File: src/rtl/keypad_scan_ctrl.sv
// rtl/keypad_scan_ctrl.sv - 4x4 keypad column scanner with debounced press/release and a one-deep event register
module keypad_scan_ctrl #(
    parameter int SCAN_DIV     = 1000,
    parameter int DEBOUNCE_CNT = 20000
) (
    input  logic       clk,
    input  logic       reset_n,
    input  logic [3:0] kpr,
    output logic [3:0] kpc,
    output logic       kphit,
    output logic [3:0] key_code,
    output logic       key_valid,
    input  logic       key_ready,
    output logic       overflow
);

    localparam int DIV_W = (SCAN_DIV > 1) ? $clog2(SCAN_DIV) : 1;
    localparam int DB_W  = (DEBOUNCE_CNT > 1) ? $clog2(DEBOUNCE_CNT) : 1;
    localparam logic [DIV_W-1:0] DIV_LAST = DIV_W'(SCAN_DIV - 1);
    localparam logic [DB_W-1:0]  DB_LAST  = DB_W'(DEBOUNCE_CNT - 1);

    typedef enum logic [1:0] {
        SCAN     = 2'd0,
        PRESS_DB = 2'd1,
        HELD     = 2'd2,
        REL_DB   = 2'd3
    } state_t;

    state_t           state;
    state_t           state_next;
    logic [3:0]       sync1;
    logic [3:0]       kprs;
    logic [DIV_W-1:0] div;
    logic [DB_W-1:0]  cnt;
    logic [3:0]       row_pat;
    logic [1:0]       row_idx;
    logic [1:0]       col_idx;

    logic row_single;
    logic div_tc;
    logic match;
    logic released;
    logic cnt_last;

    logic latch;
    logic rotate;
    logic cnt_clr;
    logic cnt_inc;
    logic event_issue;

    function automatic logic [1:0] low_idx(input logic [3:0] p);
        case (p)
            4'b1110: low_idx = 2'd0;
            4'b1101: low_idx = 2'd1;
            4'b1011: low_idx = 2'd2;
            4'b0111: low_idx = 2'd3;
            default: low_idx = 2'd0;
        endcase
    endfunction

    // kpr is driven straight from the keypad switches, so it is resynchronised first
    always_ff @(posedge clk) begin
        if (!reset_n) begin
            sync1 <= 4'b1111;
            kprs  <= 4'b1111;
        end else begin
            sync1 <= kpr;
            kprs  <= sync1;
        end
    end

    always_comb begin
        case (kprs)
            4'b1110, 4'b1101, 4'b1011, 4'b0111: row_single = 1'b1;
            default:                            row_single = 1'b0;
        endcase
    end

    assign div_tc   = (div == DIV_LAST);
    assign match    = (kprs == row_pat);
    assign released = (kprs == 4'b1111);
    assign cnt_last = (cnt == DB_LAST);

    always_ff @(posedge clk) begin
        if (!reset_n) begin
            state <= SCAN;
        end else begin
            state <= state_next;
        end
    end

    always_comb begin
        state_next = state;
        case (state)
            SCAN: begin
                if (div_tc && row_single) begin
                    state_next = PRESS_DB;
                end
            end
            PRESS_DB: begin
                if (!match) begin
                    state_next = SCAN;
                end else if (cnt_last) begin
                    state_next = HELD;
                end
            end
            HELD: begin
                if (released) begin
                    state_next = REL_DB;
                end
            end
            REL_DB: begin
                if (!released) begin
                    state_next = HELD;
                end else if (cnt_last) begin
                    state_next = SCAN;
                end
            end
            default: state_next = SCAN;
        endcase
    end

    always_comb begin
        latch       = 1'b0;
        rotate      = 1'b0;
        cnt_clr     = 1'b0;
        cnt_inc     = 1'b0;
        event_issue = 1'b0;
        kphit       = 1'b0;
        case (state)
            SCAN: begin
                if (div_tc) begin
                    if (row_single) begin
                        latch   = 1'b1;
                        cnt_clr = 1'b1;
                    end else begin
                        rotate = 1'b1;
                    end
                end
            end
            PRESS_DB: begin
                if (!match) begin
                    rotate = 1'b1;
                end else if (cnt_last) begin
                    event_issue = 1'b1;
                end else begin
                    cnt_inc = 1'b1;
                end
            end
            HELD: begin
                kphit   = 1'b1;
                cnt_clr = released;
            end
            REL_DB: begin
                kphit = 1'b1;
                if (released) begin
                    if (cnt_last) begin
                        rotate = 1'b1;
                    end else begin
                        cnt_inc = 1'b1;
                    end
                end
            end
            default: ;
        endcase
    end

    // Divider only runs while scanning, so every return to SCAN starts a fresh column period
    always_ff @(posedge clk) begin
        if (!reset_n) begin
            div <= '0;
        end else if (state == SCAN && !div_tc) begin
            div <= div + DIV_W'(1);
        end else begin
            div <= '0;
        end
    end

    always_ff @(posedge clk) begin
        if (!reset_n) begin
            kpc <= 4'b1110;
        end else if (rotate) begin
            kpc <= {kpc[2:0], kpc[3]};
        end
    end

    always_ff @(posedge clk) begin
        if (!reset_n) begin
            cnt <= '0;
        end else if (cnt_clr) begin
            cnt <= '0;
        end else if (cnt_inc) begin
            cnt <= cnt + DB_W'(1);
        end
    end

    always_ff @(posedge clk) begin
        if (!reset_n) begin
            row_pat <= 4'b1111;
            row_idx <= 2'd0;
            col_idx <= 2'd0;
        end else if (latch) begin
            row_pat <= kprs;
            row_idx <= low_idx(kprs);
            col_idx <= low_idx(kpc);
        end
    end

    // One-deep event register: a new event may replace one being consumed this cycle, otherwise it is dropped
    always_ff @(posedge clk) begin
        if (!reset_n) begin
            key_code  <= 4'd0;
            key_valid <= 1'b0;
            overflow  <= 1'b0;
        end else if (event_issue && (!key_valid || key_ready)) begin
            key_code  <= {row_idx, col_idx};
            key_valid <= 1'b1;
        end else if (event_issue) begin
            overflow <= 1'b1;
        end else if (key_valid && key_ready) begin
            key_valid <= 1'b0;
        end
    end

endmodule

File: config.mk
export PLATFORM = ihp-sg13g2
export DESIGN_NAME = keypad_scan_ctrl
export DESIGN_NICKNAME = d
export VERILOG_FILES = /design/src/rtl/keypad_scan_ctrl.sv
export SDC_FILE = /design/constraint.sdc
export NUM_CORES = 1
export LEC_CHECK = 0
export BUFFER_PORTS_ARGS = -buffer_cell sg13g2_buf_4
export CORE_AREA = 18 18 144 160
export CTS_BUF_LIST = sg13g2_buf_8
export CTS_CLUSTER_DIAMETER = 200
export DETAILED_ROUTE_END_ITERATION = 16
export DIE_AREA = 0 0 162 178
export HOLD_SLACK_MARGIN = 0.1
export PLACE_DENSITY = 0.42
export SYNTH_ARGS = -nofsm -noshare
export SYNTH_HDL_FRONTEND = slang
export SYNTH_SLANG_ARGS = --single-unit
File: constraint.sdc
create_clock -name clk -period 1.6 [get_ports clk]
set_input_delay 0 -clock clk [delete_from_list [all_inputs] [get_ports clk]]
set_output_delay 0 -clock clk [all_outputs]
set_load 0.02 [all_outputs]
==> flow_summary.json, run 1 <==
{
  "setup_viol": 0,
  "insertion_delay_ns": 0.18,
  "die_w_um": 162,
  "start_util_pct": 29.27,
  "grt_max_degree": 9,
  "whs_endpoint": "kprs[0]$_SDFF_PN1_",
  "worstSetupStartpointType": "flop",
  "r2r_end": "cnt[3]$_SDFFE_PP0P_",
  "clk_pin_slew_worst_paths_ns": 0.03,
  "cp.depth": 6,
  "syn_inst": 297,
  "synth_area_um2": 5147,
  "cts.sinks": 53,
  "crit_slowest_cell": "dfrbpq_1",
  "hold-worst-slack_ns": 0.2647,
  "vias": 2235,
  "post_cts_resized": 0,
  "dr.pass1.iters": 4,
  "cp.arrival_ns": 1.55,
  "cts_tree": "built",
  "synthTopCellsByArea": "dfrbpq_1, mux2_1, nand4_1, nand2b_1, xor2_1",
  "hold-path-cell-count": 1,
  "worstReg2RegStart": "kprs[1]$_SDFF_PN1_",
  "period_share_pct": 93.02,
  "grt_pass1_wl_um": 13870,
  "peakVddDrop_mv": 5.851,
  "wl_per_cell_um": 21.53,
  "cp-end-kind": "flop",
  "fp.dieH_um": 178,
  "synth_top_cell_by_area": "dfrbpq_1",
  "yosysTopAreaCellShare_pct": 50.44,
  "hpwl_um": 6288,
  "hold_path_class": "reg -> reg",
  "wl_um": 8352,
  "hp-start": "sync1[0]$_SDFF_PN1_",
  "ys_ff_latch": 53,
  "row_count": 37,
  "mostFrequentLayoutCells": "dfrbpq_1, tiehi, nand4_1",
  "crit_type": "reg -> reg",
  "hold_violations": 0,
  "required_ns": 1.66,
  "cts_root_buf": "buf_8",
  "insertedDiodeCount": 0,
  "finalSetupTns_ns": 0,
  "grt_overflow_total": 0,
  "grt_pass1_vias": 2340,
  "path_common_cell": "nand4_1",
  "drive_gt1_share_pct": 9.021,
  "antenna_found_initial": 0,
  "status": "finished, final reports clean",
  "cts_buffers": 9,
  "areaGrowthSynthToFinish_pct": 18.01,
  "reg2reg_depth": 6,
  "seq_area_frac_synth_pct": 50.44,
  "n_tap_cell": 0,
  "drv_fanout": 0,
  "period_needed_ns": 1.488,
  "core_area_um2": 17590,
  "path_buf_inv": 1,
  "cts_hold_buf": 6,
  "p_leak_nw": 737.7,
  "rsz0062_at_grt": "false",
  "tightest_slew_ns": 0.3285,
  "cp_slowest_stage_delay_ns": 0.28,
  "critPathMaxFanout": 8,
  "htreeDepth": 3,
  "synth.distinct_cells": 32,
  "nets": 394,
  "fin_skew_ns": 0.003250,
  "clk_path_buf_depth": 2,
  "p_per_area_nw_per_um2": 432.3,
  "yosys_warnings": 1,
  "drv_cap": 0,
  "port_buffers": 17,
  "first_iter_violations": 70,
  "maxSlewViolCount": 0,
  "post-cts-setup-buffer-count": 0,
  "die_area_um2": 28840,
  "num_io_pins": 18,
  "reg2reg_setup_slack_ns": 0.11,
  "synth_flop_cell": "dfrbpq_1",
  "critPathTopFamily": "simple AND/OR/NAND/NOR gates",
  "max_freq_ghz": 0.6719,
  "path_cells": "xnor2_1 -> nand4_1 -> o21ai_1 -> buf_1 -> nand4_1 -> mux2_1",
  "ant_nets": 0,
  "slew_headroom_pct": 86.90,
  "drc": 0,
  "grt_usage_pct": 4.203,
  "place_congestion": 0.4511,
  "via_per_inst": 5.760,
  "postSynthAreaPerCell_um2": 17.33
}
how the worst max path moves through the flow:
stage                                    from                        to  slack (ns)
after floorplan           cnt[7]$_SDFFE_PP0P_  key_code[3]$_SDFFE_PN0P_        0.32
after global placement     kprs[1]$_SDFF_PN1_      cnt[11]$_SDFFE_PP0P_        0.17
after detailed placement   kprs[1]$_SDFF_PN1_      cnt[11]$_SDFFE_PP0P_        0.12
after CTS                  kprs[1]$_SDFF_PN1_      cnt[11]$_SDFFE_PP0P_        0.11
after global routing       kprs[1]$_SDFF_PN1_      cnt[11]$_SDFFE_PP0P_       0.005
final                      kprs[1]$_SDFF_PN1_       cnt[3]$_SDFFE_PP0P_        0.11
flip-flops by register name, summed over array words and instances, names as in the netlist:
register / cells
row_idx: 2
key_valid: 1
kpc: 4
col_idx: 2
key_code: 4
sync1: 4
kprs: 4
cnt: 15
state: 2
div: 10
row_pat: 4
overflow: 1
logic make-up (layout without fill, tap and decap cells):
family	after synthesis	after routing	share of synthesized area, %
simple gates	145	145	27.14
buf+inv	33	72	5.499
other cells	1	53	0.1410
xor+xnor	20	20	5.640
compound gates	30	30	5.851
flops	53	53	50.44
mux	15	15	5.287
synth_stat cells, drive strengths merged (8+ instances only):
cell    instances
xnor2           8
a21oi          15
nand4          22
nand2           9
inv            16
xor2           12
nor3           19
mux2           15
nand3          16
o21ai           8
nand2b         20
dfrbpq         53
nor2           21
buf            17
and2           13
where the power goes:
part / switching (W) / internal [W]
clock: 0.000339 / 0.000420
sequential: 0.00000767 / 0.00176
combinational: 0.0000540 / 0.0000396
total: 0.000401 / 0.00222
final cells by class:
type | instances | area (um^2)
fill | 1163 | 11510
sequential | 53 | 2596
multi-input combinational | 210 | 2261
timing repair buffer | 44 | 517.1
tie | 53 | 384.7
clock buffer | 9 | 212.3
inverter | 16 | 87.09
clock inverter | 3 | 16.33
stage by stage:
stage	power, W	setup WS [ns]	cell area [um^2]	cells	util (%)
global placement	0.001873	0.1733	5748	370	32.68
floorplan	0.001855	0.3169	5525	349	-
detailed placement	0.001874	0.1220	5748	370	32.68
CTS	0.002665	0.1107	6075	388	34.54
finish	0.002626	0.1116	6075	388	34.54
global route	0.002724	0.004667	6075	388	34.54
metal layers:
metal	global-route usage, %	vias to the layer above	routed length (um)
Metal2	10.52	980	4608
Metal3	6.540	40	3519
Metal5	0	-	0
Metal1	-	1215	-
Metal4	0.2543	0	224
Power figures use the tool's default switching activity.
==> inputs of run 2 (changes only) <==
--- a/config.mk
+++ b/config.mk
@@ -7,7 +7,7 @@
 export LEC_CHECK = 0
 export BUFFER_PORTS_ARGS = -buffer_cell sg13g2_buf_4
 export CORE_AREA = 18 18 144 160
-export CTS_BUF_LIST = sg13g2_buf_8
+export CTS_BUF_LIST = sg13g2_buf_4
 export CTS_CLUSTER_DIAMETER = 200
 export DETAILED_ROUTE_END_ITERATION = 16
 export DIE_AREA = 0 0 162 178
==> run 2 against run 1 <==
Global-route usage is essentially flat. Cell count unchanged. First-iteration DRC count grew 14%. Highest routed layer unchanged.
==> flow_summary.json, run 2 (synthesized netlist as in run 1, its figures left out) <==
{
  "routed-wl-metal3_um": 3564,
  "clk_pin_slew_worst_paths_ns": 0.05,
  "dr.pass1.iters": 4,
  "cts_buffers": 9,
  "max_freq_ghz": 0.6684,
  "p_total_w": 0.002375,
  "largest_reg_flops": 15,
  "setup_viol": 0,
  "grt_max_degree": 9,
  "post-cts-setup-buffer-count": 0,
  "htreeDepth": 3,
  "first_iter_violations": 80,
  "grt_pass1_vias": 2339,
  "reg2reg_depth": 6,
  "startpoint": "kprs[1]$_SDFF_PN1_",
  "areaGrowthSynthToFinish_pct": 16.43,
  "drive_gt1_share_pct": 9.021,
  "core_area_um2": 17590,
  "cts_tree": "built",
  "place_ws_ns": 0.1220,
  "place_congestion": 0.4511,
  "path_cells": "xnor2_1 -> nand4_1 -> o21ai_1 -> buf_1 -> nand4_1 -> mux2_1",
  "nets": 394,
  "crit_slowest_cell": "dfrbpq_1",
  "critPathTopFamily": "simple AND/OR/NAND/NOR gates",
  "cp-end-kind": "flop",
  "grt_pass1_wl_um": 13870,
  "rsz0062_at_grt": "false",
  "wl_metal2_um": 4540,
  "status": "finished, final reports clean",
  "peakVddDrop_mv": 3.365,
  "cp.depth": 6,
  "p_leak_nw": 738.4,
  "drv_fanout": 0,
  "ant_nets": 0,
  "cp_slowest_stage_delay_ns": 0.29,
  "vias": 2221,
  "slew_headroom_pct": 86.83,
  "path_common_cell": "nand4_1",
  "cts_root_buf": "buf_4",
  "insertedDiodeCount": 0,
  "mostFrequentLayoutCells": "dfrbpq_1, tiehi, buf_4",
  "maxSlewViolCount": 0,
  "period_needed_ns": 1.496,
  "antenna_found_initial": 0,
  "fin_ws_ns": 0.1039,
  "insertion_delay_ns": 0.23,
  "via_per_inst": 5.724,
  "p_per_area_nw_per_um2": 396.3,
  "num_io_pins": 18,
  "start_util_pct": 29.27,
  "largestRegisters": "cnt (15), div (10)",
  "wl_per_cell_um": 21.55,
  "required_ns": 1.72,
  "cts_hold_buf": 6,
  "grt_usage_pct": 4.176,
  "n_tap_cell": 0,
  "fin_skew_ns": 0.006769,
  "drv_cap": 0,
  "drc": 0,
  "hold_violations": 0,
  "wl_um": 8362,
  "period_share_pct": 93.51,
  "r2r_end": "cnt[3]$_SDFFE_PP0P_",
  "multi_input_area_um2": 2261,
  "port_buffers": 17,
  "worstReg2RegStart": "kprs[1]$_SDFF_PN1_",
  "cts.sinks": 53,
  "crit_type": "reg -> reg",
  "clk_path_buf_depth": 2,
  "finalSetupTns_ns": 0,
  "regMostFlops": "cnt",
  "hpwl_um": 6288,
  "grt_overflow_total": 0,
  "post_cts_resized": 0,
  "path_buf_inv": 1,
  "hold_path_class": "reg -> reg",
  "reg2reg_setup_slack_ns": 0.10,
  "metal4_length_um": 257,
  "fillCellCount": 1175,
  "worstSetupStartpointType": "flop",
  "cp.arrival_ns": 1.62,
  "critPathMaxFanout": 8,
  "row_count": 37,
  "seq_area_um2": 2596,
  "tightest_slew_ns": 0.3303,
  "fp.dieH_um": 178,
  "cp-endpoint": "cnt[3]$_SDFFE_PP0P_",
  "die_area_um2": 28840,
  "die_w_um": 162
}
## run 2: metal layers
metal   vias up  part of all wire, %  global-route usage (%)
Metal4        0                  3.1                  0.2543
Metal2      977                   54                   10.22
Metal1     1208                    -                       -
Metal5        -                    0                       0
Metal3       36                   43                   6.673
## run 2: area by class of cell
cell class                 count  area share, %
timing repair buffer          44          8.629
inverter                      16          1.453
sequential                    53          43.32
clock buffer                   9          2.180
clock inverter                 3         0.2725
multi-input combinational    210          37.72
tie                           53          6.418
## run 2: report_power, final
| part | internal, W | total [W] | switching, W |
|---|---|---|---|
| combinational | 0.0000396 | 0.0000935 | 0.0000538 |
| sequential | 0.00176 | 0.00176 | 0.00000763 |
| clock | 0.000214 | 0.000518 | 0.000304 |
| total | 0.00201 | 0.00238 | 0.000365 |
## run 2: per-stage QoR
stage	hold WS (ns)	utilization [%]	std cells	area (um^2)
floorplan	0.09675	-	349	5525
global placement	0.1621	32.68	370	5748
detailed placement	0.1638	32.68	370	5748
CTS	0.2727	34.07	388	5993
global route	0.2766	34.07	388	5993
finish	0.2701	34.07	388	5993
## run 2: how the worst min path moves through the flow
stage	start	endpoint	depth (start not counted)
2_1_floorplan	kpr[0]	sync1[0]$_SDFF_PN1_	1
3_3_place_gp	kpr[0]	sync1[0]$_SDFF_PN1_	2
3_5_place_dp	kpr[2]	sync1[2]$_SDFF_PN1_	2
4_1_cts	sync1[0]$_SDFF_PN1_	kprs[0]$_SDFF_PN1_	1
5_1_grt	kpr[3]	sync1[3]$_SDFF_PN1_	3
6_report	sync1[0]$_SDFF_PN1_	kprs[0]$_SDFF_PN1_	1
==> inputs of run 3 (changes only) <==
--- a/config.mk
+++ b/config.mk
@@ -6,13 +6,13 @@
 export NUM_CORES = 1
 export LEC_CHECK = 0
 export BUFFER_PORTS_ARGS = -buffer_cell sg13g2_buf_4
-export CORE_AREA = 18 18 144 160
+export CORE_AREA = 18 18 109 121
 export CTS_BUF_LIST = sg13g2_buf_4
 export CTS_CLUSTER_DIAMETER = 200
 export DETAILED_ROUTE_END_ITERATION = 16
-export DIE_AREA = 0 0 162 178
+export DIE_AREA = 0 0 127 139
 export HOLD_SLACK_MARGIN = 0.1
-export PLACE_DENSITY = 0.42
+export PLACE_DENSITY = 0.75
 export SYNTH_ARGS = -nofsm -noshare
 export SYNTH_HDL_FRONTEND = slang
 export SYNTH_SLANG_ARGS = --single-unit
==> constraint.sdc (replaced) <==
create_clock -name clk -period 1.9 [get_ports clk]
set_input_delay 0 -clock clk [delete_from_list [all_inputs] [get_ports clk]]
set_output_delay 0 -clock clk [all_outputs]
set_load 0.02 [all_outputs]
==> run 3 against run 2 <==
Sequential share of layout area rose by 0.36 points. Sequential power is 15% lower. Cell count shrank 1.0%. Critical endpoint is now cnt[2]$_SDFFE_PP0P_. Hold slack better by 0.0046 ns. Critical path type unchanged. Combinational power decreased by 18%. Clock power fell by 21%. Total power down 17%.
==> flow_summary.json, run 3 (synthesized netlist as in run 1, its figures left out) <==
{
  "metal4_length_um": 115,
  "path_cells": "buf_1 -> nand4_1 -> or2_1 -> o21ai_1 -> buf_1 -> nor3_1 -> mux2_1",
  "p_leak_nw": 233.5,
  "cp-end-kind": "flop",
  "row_count": 27,
  "vias": 2130,
  "slew_headroom_pct": 83.82,
  "cts.sinks": 53,
  "nets": 390,
  "regMostFlops": "cnt",
  "max_freq_ghz": 0.6469,
  "start_util_pct": 55.59,
  "insertion_delay_ns": 0.24,
  "cp_slowest_stage_delay_ns": 0.28,
  "post-cts-setup-buffer-count": 0,
  "largest_reg_flops": 15,
  "peakVddDrop_mv": 3.380,
  "period_needed_ns": 1.546,
  "worstSetupStartpointType": "flop",
  "die_w_um": 127,
  "finalSetupTns_ns": 0,
  "required_ns": 2.02,
  "port_buffers": 17,
  "multi_input_area_um2": 2261,
  "drc": 0,
  "wl_metal2_um": 4554,
  "rsz0062_at_grt": "false",
  "p_per_area_nw_per_um2": 332.2,
  "routed-wl-metal3_um": 2824,
  "path_common_cell": "buf_1",
  "hold_violations": 0,
  "largestRegisters": "cnt (15), div (10)",
  "cts_tree": "built",
  "hold_path_class": "reg -> reg",
  "fp.dieH_um": 139,
  "hpwl_um": 5698,
  "grt_usage_pct": 6.557,
  "antenna_found_initial": 0,
  "tightest_slew_ns": 0.4057,
  "cts_buffers": 9,
  "drive_gt1_share_pct": 8.333,
  "first_iter_violations": 150,
  "ant_nets": 0,
  "p_total_w": 0.001975,
  "dr.pass1.iters": 4,
  "htreeDepth": 3,
  "drv_fanout": 0,
  "fin_skew_ns": 0.006013,
  "wl_um": 7502,
  "grt_max_degree": 9,
  "via_per_inst": 5.547,
  "clk_path_buf_depth": 2,
  "critPathMaxFanout": 8,
  "crit_slowest_cell": "o21ai_1",
  "cp.arrival_ns": 1.67,
  "clk_pin_slew_worst_paths_ns": 0.05,
  "die_area_um2": 17650,
  "n_tap_cell": 0,
  "place_congestion": 0.4662,
  "grt_pass1_wl_um": 13000,
  "wl_per_cell_um": 19.54,
  "grt_pass1_vias": 2233,
  "num_io_pins": 18,
  "setup_viol": 0,
  "period_share_pct": 81.36,
  "seq_area_um2": 2596,
  "grt_overflow_total": 0,
  "areaGrowthSynthToFinish_pct": 15.47,
  "insertedDiodeCount": 0,
  "core_area_um2": 9259,
  "fillCellCount": 475,
  "cts_root_buf": "buf_4",
  "cts_hold_buf": 6,
  "maxSlewViolCount": 0,
  "post_cts_resized": 0,
  "mostFrequentLayoutCells": "dfrbpq_1, tiehi, buf_4",
  "status": "finished, final reports clean",
  "drv_cap": 0,
  "crit_type": "reg -> reg"
}
run 3: final timing paths:
kind	start	to	slack, ns	cells past startpoint
worst min-delay path	sync1[0]$_SDFF_PN1_	kprs[0]$_SDFF_PN1_	0.27	1
worst max-delay path	kprs[3]$_SDFF_PN1_	cnt[2]$_SDFFE_PP0P_	0.35	7
worst max register to register	kprs[3]$_SDFF_PN1_	cnt[2]$_SDFFE_PP0P_	0.35	7
worst min register to register	sync1[0]$_SDFF_PN1_	kprs[0]$_SDFF_PN1_	0.27	1
run 3: per-stage QoR:
stage               hold WS [ns]  setup WS (ns)  instance area (um^2)  utilization (%)  cells
detailed placement        0.1605         0.3710                  5699            61.55    366
CTS                       0.2752         0.3580                  5944            64.20    384
finish                    0.2747         0.3542                  5944            64.20    384
global placement          0.1604         0.4412                  5699            61.55    366
global route              0.2712         0.2117                  5944            64.20    384
floorplan                0.09675         0.6169                  5525                -    349
run 3: layer usage:
layer,vias to the layer above,GRT usage (%),part of all wire [%]
Metal1,1192,-,-
Metal2,907,18.38,61
Metal3,29,8.921,38
Metal4,2,0,1.5
Metal5,-,0,0.11
run 3: final cells by class:
class	count	share of cell area, %
Sequential cell	53	43.68
Multi-Input combinational cell	210	38.03
Clock inverter	3	0.2747
Tie cell	53	6.471
Clock buffer	9	2.198
Inverter	16	1.465
Timing Repair Buffer	40	7.875
run 3: power breakdown:
group	switching, W	internal, W
logic	0.0000444	0.0000325
clock network	0.000231	0.000179
registers	0.00000681	0.00148
run 3: critical path: cells and delay by family, from the launching register on:
family | cells | cell delay, ns
simple gates | 3 | 0.46
compound gates | 1 | 0.28
buf+inv | 2 | 0.38
flops | 1 | 0.20
mux | 1 | 0.12
